### config.mk
export PLATFORM = asap7
export DESIGN_NAME = result_stage
export DESIGN_NICKNAME = d
export VERILOG_FILES = /design/src/rtl/result_stage_pkg.sv /design/src/rtl/result_flags.sv /design/src/rtl/result_stage.sv
export SDC_FILE = /design/constraint.sdc
export NUM_CORES = 1
export LEC_CHECK = 0
export BUFFER_PORTS_ARGS = -buffer_cell BUFx2_ASAP7_75t_R
export CORE_AREA = 2 2 11.3 11.5
export CORNER = BC
export CTS_CLUSTER_SIZE = 20
export DETAILED_ROUTE_END_ITERATION = 16
export DIE_AREA = 0 0 13.3 13.5
export SYNTH_ARGS = -nofsm -noshare
export SYNTH_HDL_FRONTEND = slang
export SYNTH_SLANG_ARGS = --single-unit
### constraint.sdc
# times in ps, capacitances in fF
create_clock -name clk -period 515 [get_ports clk]
set_input_delay 51.5 -clock clk [delete_from_list [all_inputs] [get_ports clk]]
set_output_delay 51.5 -clock clk [all_outputs]
set_load 5 [all_outputs]
### src/rtl/result_stage_pkg.sv
// Shared types and constants for the result_stage skid buffer.
// Holds the state enum, default data width and the result-entry record.
package result_stage_pkg;

  localparam int RESULT_WIDTH = 16;

  typedef enum logic [1:0] {
    EMPTY = 2'd0,
    ONE   = 2'd1,
    FULL  = 2'd2
  } stage_state_e;

  typedef struct packed {
    logic [RESULT_WIDTH-1:0] data;
    logic                    zr;
    logic                    ng;
  } result_entry_t;

  function automatic logic [1:0] state_occupancy(input stage_state_e s);
    logic [1:0] occ;
    occ = 2'd0;
    case (s)
      ONE:     occ = 2'd1;
      FULL:    occ = 2'd2;
      default: occ = 2'd0;
    endcase
    return occ;
  endfunction

endpackage

### src/rtl/result_flags.sv
// Combinational zero/negative flags of a result word, used on the capture path.
// Only compiled when RESULT_STAGE_FLAGS_EN is defined.
`ifdef RESULT_STAGE_FLAGS_EN
module result_flags
  import result_stage_pkg::*;
#(
  parameter int WIDTH = RESULT_WIDTH
) (
  input  logic [WIDTH-1:0] data,
  output logic             zr,
  output logic             ng
);

  assign zr = (data == '0);
  assign ng = data[WIDTH-1];

endmodule
`endif

### src/rtl/result_stage.sv
// Two-entry registered skid buffer for AND16 result words with optional ZR/NG flags.
// Define RESULT_STAGE_FLAGS_EN to build the flag registers; otherwise out_zr/out_ng are tied 0.
//
// state | meaning
// EMPTY | no word held, out_valid low
// ONE   | head word held, in_ready high
// FULL  | head and second word held, in_ready low
module result_stage
  import result_stage_pkg::*;
#(
  parameter int WIDTH = RESULT_WIDTH
) (
  input  logic             clk,
  input  logic             rst_n,
  input  logic             in_valid,
  input  logic [WIDTH-1:0] in_data,
  output logic             in_ready,
  output logic             out_valid,
  output logic [WIDTH-1:0] out_data,
  output logic             out_zr,
  output logic             out_ng,
  input  logic             out_ready,
  output logic [1:0]       occupancy
);

  stage_state_e     state_q, state_d;
  logic             in_ready_q;
  logic [WIDTH-1:0] head_q, tail_q;
  logic             push, pop;
  logic             load_head, head_from_tail, load_tail;

  assign push      = in_valid & in_ready_q;
  assign out_valid = (state_q != EMPTY);
  assign pop       = out_valid & out_ready;
  assign in_ready  = in_ready_q;
  assign out_data  = head_q;
  assign occupancy = state_occupancy(state_q);

  always_comb begin
    state_d        = state_q;
    load_head      = 1'b0;
    head_from_tail = 1'b0;
    load_tail      = 1'b0;
    case (state_q)
      EMPTY: begin
        if (push) begin
          state_d   = ONE;
          load_head = 1'b1;
        end
      end
      ONE: begin
        if (push && pop) begin
          load_head = 1'b1;
        end else if (push) begin
          state_d   = FULL;
          load_tail = 1'b1;
        end else if (pop) begin
          state_d = EMPTY;
        end
      end
      FULL: begin
        if (pop) begin
          state_d        = ONE;
          load_head      = 1'b1;
          head_from_tail = 1'b1;
        end
      end
      default: state_d = EMPTY;
    endcase
  end

  // in_ready is a pure function of the registered next state, so out_ready never reaches it combinationally
  always_ff @(posedge clk or negedge rst_n) begin
    if (!rst_n) begin
      state_q    <= EMPTY;
      in_ready_q <= 1'b0;
      head_q     <= '0;
      tail_q     <= '0;
    end else begin
      state_q    <= state_d;
      in_ready_q <= (state_d != FULL);
      if (load_head) head_q <= head_from_tail ? tail_q : in_data;
      if (load_tail) tail_q <= in_data;
    end
  end

`ifdef RESULT_STAGE_FLAGS_EN
  logic cap_zr, cap_ng;
  logic head_zr_q, head_ng_q, tail_zr_q, tail_ng_q;

  result_flags #(.WIDTH(WIDTH)) u_flags (
    .data (in_data),
    .zr   (cap_zr),
    .ng   (cap_ng)
  );

  always_ff @(posedge clk or negedge rst_n) begin
    if (!rst_n) begin
      head_zr_q <= 1'b0;
      head_ng_q <= 1'b0;
      tail_zr_q <= 1'b0;
      tail_ng_q <= 1'b0;
    end else begin
      if (load_head) begin
        head_zr_q <= head_from_tail ? tail_zr_q : cap_zr;
        head_ng_q <= head_from_tail ? tail_ng_q : cap_ng;
      end
      if (load_tail) begin
        tail_zr_q <= cap_zr;
        tail_ng_q <= cap_ng;
      end
    end
  end

  assign out_zr = head_zr_q;
  assign out_ng = head_ng_q;
`else
  assign out_zr = 1'b0;
  assign out_ng = 1'b0;
`endif

endmodule

### Yosys cells after proc, flatten, opt, wreduce, memory -nomap -nowiden

Index checks and enable logic that the tools add are counted.

| word-level totals | value |
|---|---|
| logic and storage cells | 27 |
| bits of input ports | 20 |
| flip-flop bits (word level) | 35 |
| output and inout bits | 22 |

| cells by class | value |
|---|---|
| reductions and logical operators | 3 |
| bitwise gates (word level) | 2 |
| muxes and demuxes | 15 |
| eq/ne operators | 3 |

Operator list:

| kind | count |
|---|---|
| 16-bit 2-to-1 mux | 1 |
| 2-bit 2-to-1 mux | 5 |
| 1-bit 2-to-1 mux | 6 |
| 2-bit one-hot mux with 3 select lines | 1 |
| 2-bit one-hot mux with 2 select lines | 1 |
| 1-bit one-hot mux with 3 select lines | 1 |
| 1-bit bitwise AND | 2 |
| 2-bit by 1-bit equality test with 1-bit output, second input constant | 1 |
| 2-bit equality test, second input constant | 1 |
| 2-bit zero test | 1 |
| 2-bit != test, second input constant | 1 |
| 2-bit nonzero test | 1 |
| 1-bit logical AND | 1 |

### Depth between registers and ports, before layout

Gate-level depths: netlist of the first run.

| logic depth | value |
|---|---|
| depth after elaboration | 7 |
| gate-level depth with buffers | 7 |
| mapped depth without buffers | 4 |

### Worst setup path after synthesis of the first run

Ideal clock, no wire load.

| timing path | value |
|---|---|
| path type | reg2reg |
| start point | register in_ready_q, in the netlist in_ready |
| end point | register head_q[11], in the netlist out_data[11] |
| stages on the path, launching flop included | 7 |
| data required time | 500.0 ps |
| clock period less this slack | 176.9 ps |
| data arrival time | 161.9 ps |
| setup time | 15.0 ps |
| path buffers | 2 |
| setup slack | 338.1 ps |
| cell sequence | DFFASRHQNx1 INVx1 AND4x1 BUFx6f NOR2x2 BUFx12f OAI21x1 |

| between the ends | value |
|---|---|
| word-level cells in the longest chain between the ends | 4 |
| elaborated cells between the ends (all ways) | 5 |
| those cells by class | 3 x mux; 1 x bitwise; 1 x reduce/logical |

Ends and longest elaborated chain:

| what | line | source |
|---|---|---|
| start, declared | result_stage.sv:27 | `logic in_ready_q;` |
| start signal, assigned | result_stage.sv:81 | `in_ready_q <= (state_d != FULL);` |
| 1-bit bitwise AND (*) | result_stage.sv:32 | `assign push = in_valid & in_ready_q;` |
| 1-bit logical AND | result_stage.sv:52 | `if (push && pop) begin` |
| 1-bit 2-to-1 mux | result_stage.sv:52 |  |
| 1-bit one-hot mux with 3 select lines (*) | result_stage.sv:44 | `case (state_q)` |
| end signal, assigned | result_stage.sv:82 | `if (load_head) head_q <= head_from_tail ? tail_q : in_data;` |
| end, declared | result_stage.sv:28 | `logic [WIDTH-1:0] head_q, tail_q;` |

Every way passes the cells marked *; elsewhere a longest branch is shown, timed or not.
A chain may end at the register's enable or synchronous reset.

### Final worst setup path of the first run

| timing path | value |
|---|---|
| start point | register state_q[1] |
| end point | register head_q[8], in the netlist out_data[8] |

| between the ends | value |
|---|---|
| word-level cells in the longest chain between the ends | 5 |
| elaborated cells between the ends (all ways) | 11 |
| those cells by class | 2 x eq/ne; 5 x mux; 1 x bitwise; 3 x reduce/logical |

Ends and longest elaborated chain:

| what | line | source |
|---|---|---|
| start, declared | result_stage.sv:26 | `stage_state_e state_q, state_d;` |
| start signal, assigned | result_stage.sv:80 | `state_q <= state_d;` |
| 2-bit nonzero test | result_stage.sv:33 | `assign out_valid = (state_q != EMPTY);` |
| 1-bit bitwise AND | result_stage.sv:34 | `assign pop = out_valid & out_ready;` |
| 1-bit logical AND or 1-bit 2-to-1 mux (tied branches) | result_stage.sv:52, result_stage.sv:62 |  |
| 1-bit 2-to-1 mux, on equally long branches | result_stage.sv:52, result_stage.sv:44 |  |
| 1-bit one-hot mux with 3 select lines or 16-bit 2-to-1 mux (tied branches) | result_stage.sv:44, result_stage.sv:82 |  |

Several ways; a longest one is shown, not always the timed one.

==> impl_metrics.toml, run 1 <==
[status]
status = "complete, no violations"

[critical_path]
cp.arrival_ps = 342
end_kind = "register"
crit_required_ps = 537
crit_type = "register to register"
r2r_cells = 4
cp-start-kind = "register"
crit_fanout = 30

[cts]
path_clk_slew_ps = 20
cts_buffers = 5
clk_latency_ps = 37
postCtsSetupRepairBufs = 0
cts_root_buffer = "BUFx2"
h-tree-depth = 2
post_cts_resized = 0
cts_max_path_buffers = 2
clkSinkCount = 35
cts_tree = "done"
postCtsHoldBufs = 0

[placement]
post_dp_cell_area_um2 = 32.6
place_ws_ps = 204
portBuffers = 39
dp_hpwl_um = 409
post-place-cells = 331
routabilityCongestion = 0.550

[route]
drt_first_pass_iters = 3
routed_via_density = 5.74
drt-initial-drc-count = 46
drc = 0
vias = 1935
wl_per_cell_um = 1.66
finalWirelength_um = 560
ant_nets = 0

[pwr]
max-vdd-ir-drop_v = 0.00228
power_density_nw_per_um2 = 15000
leakage_nw = 14.4
power.share.clock_pct = 9.3
power.switching_uw = 201
swShare_pct = 40.6
seqPwrFrac_pct = 43.3
pwr-share-comb_pct = 47.4
intPower_uw = 294

[finish]
drive_gt1_share_pct = 30.5
fin_cells = 337
final_cell_area_um2 = 33.1
area_growth_syn_to_layout_pct = 18.5
layout_common_cells = "BUFx2 (45), INVx1 (38), DFFASRHQNx1 (35), TIEHIx1 (35), OA21x2 (29)"
final_nets = 290
diodes = 0
final_common_cell = "BUFx2"

[floorplanning]
die_w_um = 13.3
dieArea_um2 = 180
coreArea_um2 = 84.8
initial_utilization_pct = 32.9
placementRows = 34
io_pins = 42
fp.dieH_um = 13.5

[grt]
grt_pass1_vias = 1911
grt_usage_pct = 3.99
grt_pass1_wl_um = 927
gr-total-overflow = 0
grt_start_max_net_pins = 36

[min_path]
hold_depth = 2
hold_path.class = "input port to register"

[timing]
min_period_ps = 319
skew_ps = 2.83
tns_ps = 0
report.final.hold_viol_count = 0
drv_slew = 0
rsz0062_at_grt = "false"
tightestPinTransition_ps = 207
layout_setup_ws_ps = 196
setup_viol_count_final = 0
max_slew_margin_pct = 35.3
holdWs_ps = 25.7
layout_worst_path_cycle_share_pct = 62.0
max_freq_mhz = 3130

[yosys]
synth-compound-area-share_pct = 20.7
synth-simple-area-share_pct = 19.4
synth_comb_area_leader = "compound AO/OA/AOI/OAI gates"
synthFlopType = "DFFASRHQNx1"
synth.distinct_cells = 24
post_synth_inst_count = 206
synth_fa_ha_area_share_pct = 0
syn_avg_cell_area_um2 = 0.135
ys_seq_area_share_pct = 47.5
synth_warnings = 1
async_flop_share_pct = 100
synth-xor-area-share_pct = 0
synth-seq-cells = 35
syn_area_um2 = 27.9

[flow_run]
cap_violations = 0
[cell type report]
cell class              instances  area (um^2)
flip-flops and latches         35         13.3
tie cells                      37         1.62
repair buffers                 39         2.84
inverters                      39         1.72
well taps                      68         1.98
multi-input cells             113         11.2
fillers                       482         51.7
clock buffers                   6        0.437
[stage by stage]
| step | total power [mW] | utilization (%) |
|---|---|---|
| 3_3_place_gp | 0.454 | 38.5 |
| 2_1_floorplan | 0.414 | - |
| 4_1_cts | 0.500 | 39.0 |
| 5_1_grt | 0.516 | 39.0 |
| 3_5_place_dp | 0.455 | 38.5 |
| 6_report | 0.495 | 39.0 |
[cells in the mapped netlist, drive strengths merged (2+ instances only)]
| master | n | area share [%] |
|---|---|---|
| INV | 39 | 6.2 |
| DFFASRHQN | 35 | 48 |
| OA21 | 29 | 11 |
| NAND2 | 19 | 6.0 |
| BUF | 17 | 5.9 |
| OR4 | 17 | 6.2 |
| OR3 | 14 | 4.4 |
| OAI21 | 13 | 5.4 |
| AO21 | 8 | 2.5 |
| OA211 | 3 | 1.3 |
| AND2 | 2 | 0.63 |
| AND3 | 2 | 0.63 |
[critical path, cell delays in order, from the launching register on]
cell and delay, ps:
DFFASRHQNx1 91, INVx2 32, AND3x1 83, NOR2x2 65, OAI21x1 21
[power groups by stage]
stage,logic (mW),clock network [mW],registers [mW]
2_1_floorplan,0.208,0,0.206
3_5_place_dp,0.237,0,0.218
4_1_cts,0.238,0.0477,0.215
3_3_place_gp,0.235,0,0.218
6_report,0.235,0.0461,0.214
5_1_grt,0.249,0.0499,0.218
[logic make-up after synthesis]
| kind of cell | Yosys count |
|---|---|
| AO/OA/AOI/OAI | 55 |
| buffers and inverters | 56 |
| flip-flops | 35 |
| other | 2 |
| AND/OR/NAND/NOR | 58 |
[sequential cells by signal, summed over array words and instances, names as in the netlist]
signal,cells
in_ready,1
out_data,16
state_q,2
tail_q,16
[metal layers]
| layer | share of wire, % | global-route usage [%] | routed length (um) | vias to the layer above |
|---|---|---|---|---|
| M7 | 0 | 0 | 0 | - |
| M6 | 0 | 0 | 0 | 0 |
| M5 | 6.3 | 2.16 | 35 | 0 |
| M4 | 6.6 | 1.07 | 37 | 33 |
| M3 | 51 | 8.10 | 283 | 97 |
| M2 | 36 | 8.16 | 203 | 1043 |
| M1 | - | - | - | 762 |
[worst paths after layout]
| path | startpoint | to | slack (ps) |
|---|---|---|---|
| setup / recovery | state_q[1] | out_data[8] | 196 |
| hold / removal | out_ready | state_q[1] | 26 |
| setup reg to reg | state_q[1] | out_data[8] | 196 |
| hold reg to reg | out_data[13] | out_data[13] | 48 |
| max in group asynchronous | rst_n | tail_q[10] | 458 |
| min in group asynchronous | rst_n | tail_q[7] | 28 |
(Power assumes the default switching activity.)
==> run 2, diff against run 1 <==
--- a/config.mk
+++ b/config.mk
@@ -5,12 +5,13 @@
 export SDC_FILE = /design/constraint.sdc
 export NUM_CORES = 1
 export LEC_CHECK = 0
+export ABC_AREA = 1
 export BUFFER_PORTS_ARGS = -buffer_cell BUFx2_ASAP7_75t_R
-export CORE_AREA = 2 2 11.3 11.5
+export CORE_AREA = 2 2 12 12.2
 export CORNER = BC
 export CTS_CLUSTER_SIZE = 20
 export DETAILED_ROUTE_END_ITERATION = 16
-export DIE_AREA = 0 0 13.3 13.5
+export DIE_AREA = 0 0 14 14.2
 export SYNTH_ARGS = -nofsm -noshare
 export SYNTH_HDL_FRONTEND = slang
 export SYNTH_SLANG_ARGS = --single-unit
==> constraint.sdc (replaced) <==
# times in ps, capacitances in fF
create_clock -name clk -period 320 [get_ports clk]
set_input_delay 32 -clock clk [delete_from_list [all_inputs] [get_ports clk]]
set_output_delay 32 -clock clk [all_outputs]
set_load 5 [all_outputs]
==> impl_metrics.toml, run 2 <==
[timing]
layout_worst_path_cycle_share_pct = 68.6
min_period_ps = 220
max_slew_margin_pct = 50.8
rsz0062_at_grt = "false"
max_freq_mhz = 4550
tns_ps = 0
drv_slew = 0
report.final.hold_viol_count = 0
tightestPinTransition_ps = 157
skew_ps = 3.57
layout_setup_ws_ps = 100
setup_viol_count_final = 0
holdWs_ps = 8.01

[yosys]
synthFlopType = "DFFASRHQNx1"
synth_fa_ha_area_share_pct = 0
netlist.area_leader.share_pct = 41.3
syn_area_um2 = 32.2
async_flop_share_pct = 100
post_synth_inst_count = 234
yosys-top-cells-area = "DFFASRHQNx1 (41%), OAI21x1 (24%), NAND2x1 (9.2%)"
yosys.area.top_type = "DFFASRHQNx1"
synth-xor-area-share_pct = 0
synth-compound-area-share_pct = 24.7
synth-seq-cells = 35
synth-simple-area-share_pct = 20.3
synth_comb_area_leader = "compound AO/OA/AOI/OAI gates"
ys_seq_area_share_pct = 41.3
synth.distinct_cells = 19
synth_most_common_cell = "OAI21x1"
synth_warnings = 1
yosys-top-cells-count = "OAI21x1 (67), INVx1 (53), DFFASRHQNx1 (35), NAND2x1 (34), NAND3x1 (16)"
syn_avg_cell_area_um2 = 0.137

[finish]
layout_common_cells = "OAI21x1 (67), INVx1 (53), BUFx2 (46)"
final_nets = 321
diodes = 0
final_common_cell = "OAI21x1"
area_growth_syn_to_layout_pct = 17.2
final_cell_area_um2 = 37.7
post-route-util_pct = 38.0
drive_gt1_share_pct = 18.5

[critical_path]
worst-path-buf-inv = 1
cp.arrival_ps = 254
crit_required_ps = 354
path_common_cell = "NAND2x1"
cpPeakStageDelay_ps = 67
cp-start-kind = "register"
reg2reg_slack_ps = 100
end_kind = "register"
path_cells = "INVx2 > AND3x1 > NAND2x2 > NAND2x1 > NAND2x1"
crit_slowest_cell = "DFFASRHQNx1"
crit_fanout = 16
crit_type = "register to register"
cp_top_family = "simple AND/OR/NAND/NOR gates"

[cts]
postCtsSetupRepairBufs = 0
postCtsHoldBufs = 0
path_clk_slew_ps = 25
h-tree-depth = 2
clk_latency_ps = 39
cts_max_path_buffers = 2
post_cts_resized = 0
clkSinkCount = 35
cts_tree = "done"
cts_buffers = 5
cts_root_buffer = "BUFx2"

[grt]
grt_busiest_layer = "M2"
use_m4_pct = 2.03
grt_pass1_wl_um = 1010
grtUsagem3_pct = 7.32
grt_start_max_net_pins = 36
m2_usage_pct = 8.74
grt_pass1_vias = 1926
grt_usage_pct = 3.96
gr-total-overflow = 0

[floorplanning]
placementRows = 37
fp.dieH_um = 14.2
coreArea_um2 = 99.3
dieArea_um2 = 199
io_pins = 42
initial_utilization_pct = 32.4
die_w_um = 14

[route]
wl_per_cell_um = 1.69
m4_length_um = 51
routed_via_density = 5.49
m2_length_um = 267
ant_nets = 0
wl_m3_um = 285
drc = 0
drt_first_pass_iters = 3
vias = 2063
finalWirelength_um = 634
drt-initial-drc-count = 43

[pwr]
intPower_uw = 478
pwr-share-comb_pct = 55.8
swShare_pct = 49.2
max-vdd-ir-drop_v = 0.00554
power.share.clock_pct = 11.4
power.switching_uw = 463
seqPwrFrac_pct = 32.9
leakage_nw = 15.5
power_density_nw_per_um2 = 25000

[flow_run]
cap_violations = 0

[placement]
routabilityCongestion = 0.529
place_ws_ps = 103
dp_hpwl_um = 466
post_dp_cell_area_um2 = 37.0
portBuffers = 39

[status]
status = "complete, no violations"

[min_path]
hold_path.class = "input port to register"
## run 2: cell count changes after synthesis, moves of 3 or more
cell / change
OR3x1: -14
NAND2x1: +15
NAND3x1: +16
AO21x1: -8
OAI21x1: +54
BUFx2: -5
INVx1: +15
OA21x2: -29
OA211x2: -3
OR4x1: -17
## run 2: layout make-up
class                           count  area, um^2
Clock buffer                        8       0.744
Tap cell                           74        2.16
Multi-Input combinational cell    126        14.5
Sequential cell                    35        13.3
Inverter                           56        2.52
Tie cell                           37        1.62
Timing Repair Buffer               40        2.93
Fill cell                         535        61.6
## run 2: path summary, 6_finish.rpt
check,from,to,cells past startpoint
worst min register to register,out_data[12],out_data[12],3
min in group asynchronous,rst_n,in_ready,1
worst min-delay path,in_data[5],tail_q[5],3
worst max-delay path,state_q[0],tail_q[11],5
max in group asynchronous,rst_n,out_data[7],1
worst max register to register,state_q[0],tail_q[11],5
## run 2: cell families after synthesis
kind of cell	count (synthesis)
AND/OR/NAND/NOR	58
flip-flops	35
other	2
buffers and inverters	71
AO/OA/AOI/OAI	68
## run 2: worst min-delay path: cells and delay by family
family,cells,cell delay (ps)
buf+inv,1,12
simple gates,2,17
## run 2: power groups by stage
stage          registers [mW]  clock network [mW]  logic (mW)
2_1_floorplan           0.308                   0       0.477
3_3_place_gp            0.315                   0       0.529
3_5_place_dp            0.315                   0       0.532
4_1_cts                 0.310               0.108       0.533
5_1_grt                 0.313               0.112       0.554
6_report                0.309               0.107       0.525
## run 2: stage by stage
stage / instances / total power, mW
6_report: 376 / 0.941
3_5_place_dp: 368 / 0.847
2_1_floorplan: 269 / 0.785
5_1_grt: 376 / 0.980
3_3_place_gp: 368 / 0.844
4_1_cts: 376 / 0.951
## run 2: routing by layer
layer | vias to the layer above | share of wire (%)
M1 | 811 | -
M2 | 1152 | 42
M3 | 74 | 45
M4 | 26 | 8.0
M5 | 0 | 4.7
M6 | 0 | 0
M7 | - | 0
==> run 3, diff against run 2 <==
==> constraint.sdc (replaced) <==
# times in ps, capacitances in fF
create_clock -name clk -period 195 [get_ports clk]
set_input_delay 19.5 -clock clk [delete_from_list [all_inputs] [get_ports clk]]
set_output_delay 19.5 -clock clk [all_outputs]
set_load 5 [all_outputs]
==> impl_metrics.toml, run 3 (synthesis results as in run 2) <==
[pwr]
power_density_nw_per_um2 = 39800
pwr-share-comb_pct = 56.8
power.share.clock_pct = 11.3
power.switching_uw = 778
leakage_nw = 17.1
max-vdd-ir-drop_v = 0.00831
seqPwrFrac_pct = 31.9
intPower_uw = 808
swShare_pct = 49.0

[floorplanning]
placementRows = 37
fp.dieH_um = 14.2
die_w_um = 14
initial_utilization_pct = 32.4
io_pins = 42
coreArea_um2 = 99.3
dieArea_um2 = 199

[cts]
postCtsSetupRepairBufs = 0
clkSinkCount = 35
cts_max_path_buffers = 2
clk_latency_ps = 39
h-tree-depth = 2
cts_root_buffer = "BUFx2"
path_clk_slew_ps = 29
post_cts_resized = 0
postCtsHoldBufs = 17
cts_tree = "done"
cts_buffers = 5

[finish]
drive_gt1_share_pct = 25.2
ff_latch_area_um2 = 13.3
area_growth_syn_to_layout_pct = 23.9
diodes = 0
fin_cells = 403
final_nets = 348
layout_common_cells = "OAI21x1 (67), BUFx2 (61), INVx1 (53)"
fillers = 535
multi_input_area_um2 = 14.5
final_common_cell = "OAI21x1"
final_cell_area_um2 = 39.8

[timing]
setup_viol_count_final = 0
drv_slew = 0
skew_ps = 3.11
tightestPinTransition_ps = 126
tns_ps = 0
rsz0062_at_grt = "false"
report.final.hold_viol_count = 0
layout_worst_path_cycle_share_pct = 94.3
min_period_ps = 184
max_freq_mhz = 5440
max_slew_margin_pct = 60.6

[status]
status = "complete, no violations"

[min_path]
holdCritStartpoint = "in_data[2]"
hold_depth = 4
hold_end = "tail_q[2]"
hold_path.class = "input port to register"

[route]
drt-initial-drc-count = 53
ant_nets = 0
drt_first_pass_iters = 2
wl_per_cell_um = 1.64
vias = 2155
drc = 0
routed_via_density = 5.35
finalWirelength_um = 661

[critical_path]
r2r_cells = 6
worst-path-buf-inv = 2
end_kind = "register"
path_cells = "INVx1 > NAND2x1 > BUFx3 > OAI21x1 > OAI21x1 > OAI21x1"
cp.arrival_ps = 209
cp-start-kind = "register"
crit_required_ps = 221
reg2reg_slack_ps = 11
cp_top_family = "flip-flops"
rr_startpoint = "state_q[1]"
crit_fanout = 16
crit_slowest_cell = "DFFASRHQNx1"
crit_type = "register to register"
regToRegEndpoint = "out_data[7]"
path_common_cell = "OAI21x1"
cpPeakStageDelay_ps = 68

[placement]
post-place-cells = 378
dp_hpwl_um = 501
routabilityCongestion = 0.534
portBuffers = 39
post_dp_cell_area_um2 = 37.8

[flow_run]
cap_violations = 0

[grt]
grt_pass1_vias = 2174
grt_pass1_wl_um = 1080
grt_start_max_net_pins = 36
gr-total-overflow = 0
grt_usage_pct = 4.24
[run 3: changes by cell type in the layout (fill, tap and decap cells not counted), sizes merged]
cell / previous run / this run
BUF: 48 / 73
INV: 56 / 58
[run 3: per-stage QoR]
stage | total power, mW | hold WS (ps) | worst slack [ps] | util, %
finish | 1.59 | 6.08 | 11.2 | 40.1
global route | 1.66 | 3.86 | 5.95 | 40.1
CTS | 1.61 | 5.35 | 12.6 | 40.1
detailed placement | 1.42 | 39.8 | 19.5 | 38.1
global placement | 1.42 | 39.4 | 20.9 | 38.1
floorplan | 1.29 | 2.60 | 8.30 | -
[run 3: worst max-delay path by stage]
stage,endpoint,start,depth (start not counted)
3_5_place_dp,out_data[14],state_q[1],6
4_1_cts,occupancy[0],state_q[1],3
3_3_place_gp,out_data[2],state_q[1],6
6_report,out_data[7],state_q[1],6
2_1_floorplan,out_data[6],state_q[0],6
5_1_grt,occupancy[0],state_q[1],3
[run 3: power groups by stage]
stage	logic [mW]	clock network, mW	registers (mW)
finish	0.901	0.179	0.507
global route	0.955	0.192	0.514
CTS	0.918	0.183	0.508
detailed placement	0.907	0	0.517
global placement	0.903	0	0.515
floorplan	0.783	0	0.506
[run 3: cell type report]
class / count / area share, %
Clock buffer: 6 / 1.50
Clock inverter: 2 / 0.439
Inverter: 56 / 6.33
Multi-Input combinational cell: 126 / 36.3
Sequential cell: 35 / 33.3
Tap cell: 74 / 5.42
Tie cell: 37 / 4.06
Timing Repair Buffer: 67 / 12.7
[run 3: per-layer routing]
layer | GRT usage (%) | wire length, um
M7 | 0 | 0
M6 | 0 | 0
M5 | 1.11 | 25
M4 | 1.83 | 48
M3 | 8.38 | 313
M2 | 9.35 | 273
[run 3: worst reg2reg max path: stages (launching register included)]
cell and delay, ps:
DFFASRHQNx1 68, INVx1 22, NAND2x1 9, BUFx3 27
OAI21x1 23, OAI21x1 11, OAI21x1 10
